[src/rtl/branch_predict_unit.sv]
// branch_predict_unit
//   Resolves the branch outcome (PCAsrc/PCBsrc) from the 3-bit Branch code and
//   the ALU flags, predicts conditional branches at fetch with a PC-indexed
//   table of saturating counters (BHT), trains that table on resolution, flags
//   mispredictions and keeps saturating branch / mispredict statistics.
//
// Ports
//   clk              : clock, all state updates on the rising edge
//   rst_n            : asynchronous active-low reset
//   pc_f             : fetch PC to predict
//   pred_taken       : prediction for pc_f (MSB of the indexed counter)
//   res_valid        : resolve-stage branch info valid this cycle
//   res_pc           : PC of the resolving instruction
//   Branch           : 000 none, 001 jal, 010 jalr, 100 beq, 101 bne,
//                      110 blt, 111 bge, 011 reserved
//   zero, less       : ALU flags
//   res_pred         : prediction originally issued for this instruction
//   clear_stats      : synchronous clear of the statistics counters
//   PCAsrc           : actual taken, select branch target
//   PCBsrc           : jalr, target base comes from a register
//   mispredict       : combinational redirect request
//   mispredict_q     : mispredict registered one cycle (flush pulse)
//   stat_branches    : resolved conditional branches
//   stat_mispredicts : mispredicted conditional branches
module branch_predict_unit #(
  parameter int PC_WIDTH   = 32,
  parameter int IDX_BITS   = 6,
  parameter int CNT_WIDTH  = 2,
  parameter int STAT_WIDTH = 32
) (
  input  logic                  clk,
  input  logic                  rst_n,
  input  logic [PC_WIDTH-1:0]   pc_f,
  output logic                  pred_taken,
  input  logic                  res_valid,
  input  logic [PC_WIDTH-1:0]   res_pc,
  input  logic [2:0]            Branch,
  input  logic                  zero,
  input  logic                  less,
  input  logic                  res_pred,
  input  logic                  clear_stats,
  output logic                  PCAsrc,
  output logic                  PCBsrc,
  output logic                  mispredict,
  output logic                  mispredict_q,
  output logic [STAT_WIDTH-1:0] stat_branches,
  output logic [STAT_WIDTH-1:0] stat_mispredicts
);

  localparam int ENTRIES = 1 << IDX_BITS;
  // Weakly not-taken: 0111..1
  localparam logic [CNT_WIDTH-1:0]  CNT_INIT = {1'b0, {(CNT_WIDTH-1){1'b1}}};
  localparam logic [CNT_WIDTH-1:0]  CNT_MAX  = {CNT_WIDTH{1'b1}};
  localparam logic [CNT_WIDTH-1:0]  CNT_ONE  = {{(CNT_WIDTH-1){1'b0}}, 1'b1};
  localparam logic [STAT_WIDTH-1:0] STAT_MAX = {STAT_WIDTH{1'b1}};
  localparam logic [STAT_WIDTH-1:0] STAT_ONE = {{(STAT_WIDTH-1){1'b0}}, 1'b1};

  logic [CNT_WIDTH-1:0]  bht_q [ENTRIES];
  logic [IDX_BITS-1:0]   predIdx;
  logic [IDX_BITS-1:0]   resIdx;
  logic [CNT_WIDTH-1:0]  cntCur;
  logic [CNT_WIDTH-1:0]  cnt_d;
  logic                  trainEn;
  logic [STAT_WIDTH-1:0] branches_q, branches_d;
  logic [STAT_WIDTH-1:0] mispredicts_q, mispredicts_d;

  // PC bits outside the index field are deliberately ignored (aliasing).
  logic unused_pc_bits;
  assign unused_pc_bits = ^{pc_f[PC_WIDTH-1:IDX_BITS+2], pc_f[1:0],
                            res_pc[PC_WIDTH-1:IDX_BITS+2], res_pc[1:0]};

  assign predIdx = pc_f[IDX_BITS+1:2];
  assign resIdx  = res_pc[IDX_BITS+1:2];

  // Read port has no bypass: a same-cycle write is seen only after the edge.
  assign pred_taken = bht_q[predIdx][CNT_WIDTH-1];

  always_comb begin
    PCAsrc = 1'b0;
    unique case (Branch)
      3'b001, 3'b010: PCAsrc = 1'b1;
      3'b100:         PCAsrc = zero;
      3'b101:         PCAsrc = ~zero;
      3'b110:         PCAsrc = less;
      3'b111:         PCAsrc = ~less;
      default:        PCAsrc = 1'b0;
    endcase
  end

  assign PCBsrc = (Branch == 3'b010);

  // jalr always redirects since its target is unknown at fetch.
  assign mispredict = res_valid & ((PCAsrc ^ res_pred) | PCBsrc);

  // Only conditional codes (Branch[2] set) train and are counted.
  assign trainEn = res_valid & Branch[2];

  assign cntCur = bht_q[resIdx];

  always_comb begin
    cnt_d = cntCur;
    if (PCAsrc) begin
      if (cntCur != CNT_MAX) cnt_d = cntCur + CNT_ONE;
    end else begin
      if (cntCur != '0) cnt_d = cntCur - CNT_ONE;
    end
  end

  always_ff @(posedge clk or negedge rst_n) begin
    if (!rst_n) begin
      for (int i = 0; i < ENTRIES; i++) bht_q[i] <= CNT_INIT;
    end else if (trainEn) begin
      bht_q[resIdx] <= cnt_d;
    end
  end

  // Clear wins over a simultaneous increment; both counters saturate.
  always_comb begin
    branches_d    = branches_q;
    mispredicts_d = mispredicts_q;
    if (clear_stats) begin
      branches_d    = '0;
      mispredicts_d = '0;
    end else if (trainEn) begin
      if (branches_q != STAT_MAX) branches_d = branches_q + STAT_ONE;
      if (mispredict && (mispredicts_q != STAT_MAX))
        mispredicts_d = mispredicts_q + STAT_ONE;
    end
  end

  always_ff @(posedge clk or negedge rst_n) begin
    if (!rst_n) begin
      branches_q    <= '0;
      mispredicts_q <= '0;
      mispredict_q  <= 1'b0;
    end else begin
      branches_q    <= branches_d;
      mispredicts_q <= mispredicts_d;
      mispredict_q  <= mispredict;
    end
  end

  assign stat_branches    = branches_q;
  assign stat_mispredicts = mispredicts_q;

endmodule

[config.mk]
export PLATFORM = ihp-sg13g2
export DESIGN_NAME = branch_predict_unit
export DESIGN_NICKNAME = d
export VERILOG_FILES = /design/src/rtl/branch_predict_unit.sv
export SDC_FILE = /design/constraint.sdc
export NUM_CORES = 1
export LEC_CHECK = 0
export BUFFER_PORTS_ARGS = -buffer_cell sg13g2_buf_4
export CAP_MARGIN = 5
export CORE_ASPECT_RATIO = 1.1
export CORE_MARGIN = 25
export CORE_UTILIZATION = 40
export CTS_CLUSTER_DIAMETER = 80
export CTS_CLUSTER_SIZE = 5
export DETAILED_ROUTE_END_ITERATION = 8
export PLACE_DENSITY = 0.59
export SETUP_SLACK_MARGIN = 0.3
export SYNTH_ARGS = -nofsm -noshare
export SYNTH_HDL_FRONTEND = slang
export SYNTH_SLANG_ARGS = --single-unit
[constraint.sdc]
create_clock -name clk -period 1.4 [get_ports clk]
set_input_delay 0.14 -clock clk [delete_from_list [all_inputs] [get_ports clk]]
set_output_delay 0.14 -clock clk [all_outputs]
set_load 0.005 [all_outputs]
==> flow_summary.yaml, run 1 <==
status:
  status: "finished with violations"
  failed_checks: "max-fanout violations, negative setup slack"
global_route:
  grt-ovfl-total: 0
  grt.total_usage: 0.0818
  grt_max_degree: 17
  antenna_found_initial: 0
  grt_pass1_vias: 10400
  grt_first_pass_wirelength_microns: 71800
timing:
  timing.hold.ws_ps: 92.3
  finalHoldViolations: 0
  period_needed_ps: 1580
  finalSetupViolCount: 144
  fin_skew_ps: 6.87
  worst_slack_ps: -184
  slew_headroom: 0.886
  setup_tns_ps: -19830
  rsz0062_at_grt: "true"
  finalMaxSlewViolations: 0
  fmax_mhz: 631
  period_share: 1.13
  worst_pin_slew_ps: 286
  drv_fanout: 1
power:
  swShare: 0.186
  p_sw_mw: 2.81
  pwr-share-clk: 0.341
  p_leak_nw: 1660
  combPwrFrac: 0.133
  peakVddDrop_v: 0.0213
  power.density_mw_per_mm2: 562
  p_int_mw: 12.3
  p_seq_frac: 0.526
final_layout:
  nets: 1774
  syn2layout_area_growth_pct: 33.0
  n_antenna_cell: 0
  drive_gt1_frac: 0.244
worst_setup_path:
  timing.critical_path.buf_inv: 3
  cp_slowest_stage_delay_ps: 220
  start_kind: "register"
  worstPathRequired_ps: 1650
  slowest_stage: "nor4_2"
  cp_cell_sequence: "inv_1 > mux2_1 > a221oi_1 > a21oi_1 > nor4_2 > nand2_2 > o21ai_1 > buf_4 > buf_8 > a22oi_1"
  crit_path_max_fanout: 7
  crit_family: "compound AO/OA/AOI/OAI gates"
  crit_path_end_kind: "register"
  worst-setup-path-type: "register to register"
  arrival_ps: 1830
floorplanning:
  nWellTaps: 0
  initial_core_util: 0.404
  std_cell_rows: 62
  die_w_microns: 265
  fp.coreArea_sq_mm: 0.0502
  die-height_microns: 286
  io-pin-count: 143
  fp.dieArea_sq_mm: 0.0757
clock_tree:
  cts.path.max_buffers: 3
  cts_buffers: 49
  cts_tree: "built"
  cts.sink_count: 193
  htreeDepth: 5
  clock_latency_ps: 380
  clk_pin_slew_worst_paths_ps: 30
  cts_root_buffer: "buf_8"
drt:
  via_per_inst: 5.98
  dr.pass1.iters: 5
  ant_nets: 0
  drt-wirelength-per-cell_microns: 27.8
  via_count: 10200
  wl_metal2_microns: 24600
  drtIter0Drc: 542
  wirelength_microns: 47300
  wl_metal4_microns: 1680
  dr_wl_metal3_microns: 21000
  drc: 0
synth:
  netlist_area_sq_mm: 0.0203
  synth_fp_nets: 1244
  synth_warnings: 1
  ys_seq_area_frac: 0.467
  yosysUniqueCellTypes: 37
  synth_seq_cells: 193
  syn_area_per_cell_sq_um: 17.3
  synth_ff_type: "dfrbpq_1"
  synthCells: 1170
min_path:
  holdCritPathClass: "input port to register"
placement:
  globalplace.congestion: 0.548
  dp_hpwl_microns: 36100
  io_buffers: 90
run:
  cap_violations: 0
cell type report:
cell class / instances / area [sq um]
sequential: 193 / 9490
multi-input combinational: 753 / 8820
inverter: 145 / 835
clock buffer: 54 / 1540
fill: 2768 / 23200
timing repair buffer: 558 / 6270
clock inverter: 1 / 5.44
metrics by stage:
stage | utilization | power [mW] | instance area (sq um) | setup slack (ps) | std cells
floorplan | - | 9.15 | 20600 | -116 | 1170
global placement | 0.482 | 9.74 | 24200 | -443 | 1607
detailed placement | 0.482 | 9.77 | 24200 | -440 | 1607
CTS | 0.531 | 15.2 | 26600 | -172 | 1689
global route | 0.537 | 15.6 | 27000 | -262 | 1704
finish | 0.537 | 15.1 | 27000 | -184 | 1704
layer usage:
layer	part of all wire	up-vias	global-route usage
Metal4	0.036	6	0.00264
Metal5	0.00076	-	0
Metal3	0.44	213	0.131
Metal1	-	5252	-
Metal2	0.52	4718	0.201
synthesized netlist by cell type (11+ instances only):
master	n	share of area
mux4_1	33	0.062
xor2_1	31	0.022
buf_1	27	0.0097
mux2_1	20	0.018
a21oi_2	61	0.044
nor2b_1	11	0.0049
buf_8	16	0.019
nor3_1	13	0.0058
and2_1	23	0.010
nand2_1	39	0.014
dfrbpq_1	193	0.47
buf_16	12	0.027
o21ai_1	18	0.0081
inv_1	143	0.038
a21oi_1	90	0.040
nand3_1	29	0.013
a22oi_1	77	0.041
nand4_1	20	0.011
buf_4	11	0.0079
nor2_1	206	0.074
buf_2	13	0.0058
xnor2_1	26	0.019
final timing paths:
kind                            start                  end  slack (ps)  depth (start not counted)
max in group asynchronous       rst_n  stat_mispredicts[3]         890                          3
max reg2reg                 bht_q[74]            bht_q[98]        -180                         10
min reg2reg                bht_q[118]           bht_q[118]         300                          2
min in group asynchronous       rst_n     stat_branches[0]         110                          2
min                         Branch[0]         mispredict_q          90                          4
max                         bht_q[74]            bht_q[98]        -180                         10
tightest hold or removal path, cell delays in order:
cell and delay [ps]:
buf_4 70, nor3_1 40, nand2b_1 80, and2_1 90
power groups by stage:
stage          registers (mW)  clock network, mW  logic, mW
6_report                 7.96               5.16       2.02
2_1_floorplan            7.99                  0       1.16
5_1_grt                  7.99               5.48       2.16
3_3_place_gp             8.01                  0       1.73
3_5_place_dp             8.02                  0       1.75
4_1_cts                  7.96               5.23       1.96
cells in the final DEF (no fill, tap or decap), drive strengths merged:
cell         netlist  final
buf               79    610
nor2             206    206
dfrbpq           193    193
a21oi            151    151
inv              145    146
a22oi             77     77
nand2             40     40
mux4              33     33
xor2              31     31
nand3             29     29
xnor2             26     26
and2              23     23
nand4             20     20
mux2              20     20
o21ai             18     18
nor2b             14     14
nor3              13     13
and3              11     11
a221oi            10     10
and4               9      9
nand2b             6      6
nor4               6      6
a21o               4      4
nand3b             2      2
or3                2      2
or2                2      2
dlygate4sd3        0      2
cells by family after synthesis:
kind of cell           share of synthesized area
buffers and inverters                      0.109
multiplexers                              0.0800
AO/OA/AOI/OAI                              0.143
XOR/XNOR                                  0.0408
flip-flops                                 0.467
AND/OR/NAND/NOR                            0.160
sequential cells by signal, indices dropped and copies added, names as in the netlist:
| register | flops |
|---|---|
| stat_mispredicts | 32 |
| bht_q | 128 |
| stat_branches | 32 |
| mispredict_q | 1 |
repair_timing:
item                                    CTS  global route
hold buffers                              2             0
resized for setup                        82            34
pin swaps                                91            30
endpoints found under the hold margin     3             0
endpoints found under the setup margin  194           195
setup buffers                            25            15
(Power assumes the default switching activity.)
==> run 2, diff against run 1 <==
--- a/config.mk
+++ b/config.mk
@@ -9,11 +9,11 @@
 export CAP_MARGIN = 5
 export CORE_ASPECT_RATIO = 1.1
 export CORE_MARGIN = 25
-export CORE_UTILIZATION = 40
-export CTS_CLUSTER_DIAMETER = 80
+export CORE_UTILIZATION = 53
 export CTS_CLUSTER_SIZE = 5
 export DETAILED_ROUTE_END_ITERATION = 8
-export PLACE_DENSITY = 0.59
+export HOLD_SLACK_MARGIN = 0.1
+export PLACE_DENSITY = 0.76
 export SETUP_SLACK_MARGIN = 0.3
 export SYNTH_ARGS = -nofsm -noshare
 export SYNTH_HDL_FRONTEND = slang
==> run 2 against run 1 <==
  * Final cell count up 1.3%
  * Critical path depth increased by 1
  * Worst hold slack better by 190 ps
  * Critical endpoint is now bht_q[80]
  * The run still ends with max-fanout violations, negative setup slack unresolved
==> flow_summary.yaml, run 2 (same netlist as run 1, synthesis figures left out) <==
clock_tree:
  clock_latency_ps: 380
  cts.sink_count: 193
  htreeDepth: 5
  cts_tree: "built"
  cts.path.max_buffers: 3
  cts_buffers: 49
  cts_root_buffer: "buf_8"
  clk_pin_slew_worst_paths_ps: 30
drt:
  ant_nets: 0
  via_count: 11100
  dr.pass1.iters: 5
  via_per_inst: 6.40
  drt-wirelength-per-cell_microns: 29.5
  drc: 0
  wirelength_microns: 50900
  drtIter0Drc: 894
global_route:
  grt_max_degree: 17
  antenna_found_initial: 0
  grtUsagemetal4: 0.0134
  grt_pass1_vias: 10500
  grt.busiest_layer: "Metal2"
  grt-ovfl-total: 0
  metal2_usage: 0.267
  grt.total_usage: 0.105
  use_metal3: 0.152
  grt_first_pass_wirelength_microns: 73300
worst_setup_path:
  crit_path_end_kind: "register"
  worst-setup-path-type: "register to register"
  cp_slowest_stage_delay_ps: 230
  arrival_ps: 1940
  slowest_stage: "a221oi_1"
  crit_path_max_fanout: 8
  start_kind: "register"
  worstPathRequired_ps: 1640
  cp_cell_sequence: "inv_2 > mux2_1 > a221oi_1 > a21oi_2 > nor4_2 > buf_1 > nand2_2 > o21ai_1 > buf_8 > buf_16 > a22oi_1"
final_layout:
  nets: 1797
  multi_input_area_sq_mm: 0.00881
  syn2layout_area_growth_pct: 33.0
  post-route-util: 0.724
  largest_reg_flops: 128
  n_antenna_cell: 0
  drive_gt1_frac: 0.235
  final_common_cell: "buf_1"
  seqCellArea_sq_mm: 0.00949
  nFillCells: 1552
  fin_cells: 1727
  largest-register: "bht_q"
  final_cell_mix: "375 x buf_1, 198 x nor2_1, 175 x dfrbpq_1"
floorplanning:
  nWellTaps: 0
  std_cell_rows: 53
  io-pin-count: 143
  initial_core_util: 0.545
  fp.coreArea_sq_mm: 0.0372
  die-height_microns: 255
  die_w_microns: 236
  fp.dieArea_sq_mm: 0.0603
min_path:
  holdCritPathClass: "input port to register"
placement:
  globalplace.congestion: 0.569
  io_buffers: 90
  dp_hpwl_microns: 35900
  place_inst: 1621
timing:
  finalHoldViolations: 0
  drv_fanout: 1
  setup_tns_ps: -34710
  timing.hold.ws_ps: 281
  period_needed_ps: 1700
  finalSetupViolCount: 148
  worst_slack_ps: -295
  worst_pin_slew_ps: 336
  slew_headroom: 0.866
  period_share: 1.21
  finalMaxSlewViolations: 0
  fmax_mhz: 590
  rsz0062_at_grt: "true"
  fin_skew_ps: 9.18
power:
  p_leak_nw: 887
  peakVddDrop_v: 0.00769
  power.density_mw_per_mm2: 565
  p_total_mw: 15.2
status:
  failed_checks: "max-fanout violations, negative setup slack"
  status: "finished with violations"
run:
  cap_violations: 0
[run 2: cell types whose count changed in the layout (fill, tap and decap cells not counted), moves of 2 or more]
cell      delta
nor3_1       +2
buf_8       -10
nor3_2       -2
dfrbpq_2     -2
inv_2        -5
buf_4        +8
dfrbpq_1     +2
inv_1        +5
buf_16       -2
buf_1       +24
[run 2: worst max-delay path: cells and delay by family, from the launching register on]
family                 cells  cell delay [ps]
and+or+nand+nor            2              260
buffers and inverters      4              410
DFF                        1              180
AOI/OAI and AO/OA          4              610
muxes                      1              110
[run 2: final timing paths]
| path | cells after the start | to | from | slack (ps) |
|---|---|---|---|---|
| worst max-delay path | 11 | bht_q[80] | bht_q[74] | -300 |
| worst min-delay path | 7 | stat_mispredicts[30] | res_valid | 280 |
| worst max register to register | 11 | bht_q[80] | bht_q[74] | -300 |
| worst min register to register | 2 | bht_q[104] | bht_q[104] | 310 |
| max in group asynchronous | 5 | bht_q[125] | rst_n | 490 |
| min in group asynchronous | 3 | bht_q[57] | rst_n | 440 |
[run 2: timing repair]
item	in CTS	in global routing
setup buffers	12	35
endpoints found under the setup margin	195	195
hold endpoints to repair	18	0
gates resized for setup	44	72
pin swaps	32	61
hold buffers	4	0
[run 2: cell type report]
class / instances / area share
inverter: 145 / 0.0306
clock buffer: 54 / 0.0572
multi-input combinational: 753 / 0.327
clock inverter: 1 / 0.000202
timing repair buffer: 581 / 0.233
sequential: 193 / 0.352
[run 2: layer usage]
layer	up-vias	routed length [microns]
Metal5	-	85
Metal4	12	4320
Metal3	591	20600
Metal2	5166	25900
Metal1	5291	-
[run 2: through the flow]
step | instance area [sq um] | setup slack, ps
2_1_floorplan | 20600 | -116
3_3_place_gp | 24100 | -531
3_5_place_dp | 24100 | -524
4_1_cts | 26100 | -224
5_1_grt | 26900 | -380
6_report | 26900 | -295
[run 2: where the power goes]
part	internal, mW	switching [mW]
clock	3.43	1.73
sequential	7.82	0.146
combinational	1.08	1.00
==> run 3, diff against run 2 <==
--- a/config.mk
+++ b/config.mk
@@ -9,11 +9,11 @@
 export CAP_MARGIN = 5
 export CORE_ASPECT_RATIO = 1.1
 export CORE_MARGIN = 25
-export CORE_UTILIZATION = 53
+export CORE_UTILIZATION = 59
 export CTS_CLUSTER_SIZE = 5
 export DETAILED_ROUTE_END_ITERATION = 8
 export HOLD_SLACK_MARGIN = 0.1
-export PLACE_DENSITY = 0.76
+export PLACE_DENSITY = 0.8
 export SETUP_SLACK_MARGIN = 0.3
 export SYNTH_ARGS = -nofsm -noshare
 export SYNTH_HDL_FRONTEND = slang
==> constraint.sdc (replaced) <==
create_clock -name clk -period 1.6 [get_ports clk]
set_input_delay 0.16 -clock clk [delete_from_list [all_inputs] [get_ports clk]]
set_output_delay 0.16 -clock clk [all_outputs]
set_load 0.005 [all_outputs]
==> run 3 against run 2 <==
  * The flow still finishes with violations (max-fanout violations, negative setup slack)
  * Via count shrank 5.7%
  * Setup slack improved by 190 ps
  * Utilization increased by 3.0 points
  * Register-to-register slack gained 190 ps
  * Critical path type unchanged
  * First-iteration DRC count shrank 7.0%
  * Highest routed layer unchanged
  * Power is 13% lower
  * Die area is 8.1% lower
  * Final cell count fell by 12%
  * Sequential share of layout area increased by 1.9 points
  * Non-clock buffer count fell by 199
  * Maximum frequency down 0.38%
==> flow_summary.yaml, run 3 (same netlist as run 1, synthesis figures left out) <==
min_path:
  holdCritPathClass: "input port to asynchronous set/reset pin"
placement:
  place_area_sq_mm: 0.0222
  globalplace.congestion: 0.562
  dpl_worst_slack_ps: -274
  place_inst: 1376
  dp_hpwl_microns: 32100
  io_buffers: 90
timing:
  rsz0062_at_grt: "true"
  worst_slack_ps: -102
  period_needed_ps: 1700
  finalMaxSlewViolations: 0
  drv_fanout: 1
  fin_skew_ps: 18.8
  period_share: 1.06
  finalSetupViolCount: 93
  fmax_mhz: 588
  finalHoldViolations: 0
  worst_pin_slew_ps: 359
  slew_headroom: 0.857
  setup_tns_ps: -3330
drt:
  via_per_inst: 6.83
  wl_metal2_microns: 25300
  drt-wirelength-per-cell_microns: 32.3
  wirelength_microns: 49400
  dr.pass1.iters: 5
  wl_metal4_microns: 4080
  ant_nets: 0
  dr_wl_metal3_microns: 20000
  drtIter0Drc: 831
  drc: 0
  via_count: 10400
global_route:
  grt_pass1_vias: 9634
  grt.total_usage: 0.106
  antenna_found_initial: 0
  grt_first_pass_wirelength_microns: 68200
  grt_max_degree: 17
  grt-ovfl-total: 0
floorplanning:
  fp.coreArea_sq_mm: 0.0340
  std_cell_rows: 51
  die_w_microns: 227
  fp.dieArea_sq_mm: 0.0554
  io-pin-count: 143
  initial_core_util: 0.597
  die-height_microns: 244
  nWellTaps: 0
final_layout:
  final_common_cell: "nor2_1"
  n_antenna_cell: 0
  nets: 1598
  fin_cells: 1527
  finalInstanceArea_sq_mm: 0.0256
  nFillCells: 1291
  largest_reg_flops: 128
  syn2layout_area_growth_pct: 26.4
  largest-register: "bht_q"
  drive_gt1_frac: 0.274
  final_cell_mix: "199 x nor2_1, 184 x buf_1, 168 x dfrbpq_1"
clock_tree:
  htreeDepth: 5
  cts.path.max_buffers: 3
  cts_tree: "built"
  cts.sink_count: 193
  clk_pin_slew_worst_paths_ps: 30
  cts_buffers: 49
  clock_latency_ps: 380
  cts_root_buffer: "buf_8"
worst_setup_path:
  crit_path_end_kind: "register"
  start_kind: "register"
  worst-setup-path-type: "register to register"
  worstPathRequired_ps: 1840
  arrival_ps: 1940
  crit_path_max_fanout: 2
status:
  failed_checks: "max-fanout violations, negative setup slack"
  status: "finished with violations"
power:
  p_leak_nw: 768
  power.density_mw_per_mm2: 515
  peakVddDrop_v: 0.0118
  p_total_mw: 13.2
run:
  cap_violations: 0
[run 3: path summary, 6_finish.rpt]
kind / from / end / slack [ps] / depth (start not counted)
min: rst_n / bht_q[103] / 160 / 2
min in group clk: bht_q[48] / bht_q[48] / 290 / 2
max: bht_q[58] / bht_q[58] / -100 / 21
min reg2reg: bht_q[48] / bht_q[48] / 290 / 2
max reg2reg: bht_q[58] / bht_q[58] / -100 / 21
max in group asynchronous: rst_n / mispredict_q / 1020 / 4
[run 3: power by group]
part / internal, mW / switching (mW)
Clock: 3.00 / 1.51
Sequential: 6.84 / 0.171
Combinational: 0.867 / 0.802
[run 3: routing by layer]
metal	up-vias	share of wire	global-route usage
Metal4	6	0.083	0.00898
Metal5	-	0.00073	0
Metal2	4974	0.51	0.277
Metal3	561	0.40	0.155
Metal1	4892	-	-
[run 3: worst max-delay path, stage by stage, from the launching register on]
cell and delay (ps):
dfrbpq_2 190, inv_2 30, buf_1 60, buf_1 70, buf_1 60, buf_1 70, buf_1 60, buf_1 60
buf_1 70, buf_2 70, buf_1 60, buf_1 60, buf_1 60, buf_1 60, buf_2 80, buf_2 80
buf_1 70, buf_1 70, buf_1 70, buf_1 60, buf_1 70, a22oi_1 90
[run 3: repair_timing]
action                                  4_1_cts  5_1_grt
gates resized for setup                      57      106
gates cloned                                  0        0
pin swaps                                    20       59
endpoints found under the setup margin      192      192
endpoints found under the hold margin        12        0
setup buffers                                38       56
hold buffers                                  3        0
[run 3: area by class of cell]
class                      count  area (sq um)  area share
sequential                   193          9500       0.371
multi-input combinational    753          8870       0.346
timing repair buffer         382          4880       0.190
clock buffer                  53          1530      0.0598
inverter                     145           833      0.0325
clock inverter                 1          5.44    0.000212
[run 3: stage by stage]
step	hold WS, ps	utilization
6_report	161	0.754
5_1_grt	168	0.754
4_1_cts	173	0.721
3_5_place_dp	291	0.653
3_3_place_gp	285	0.652
2_1_floorplan	257	-
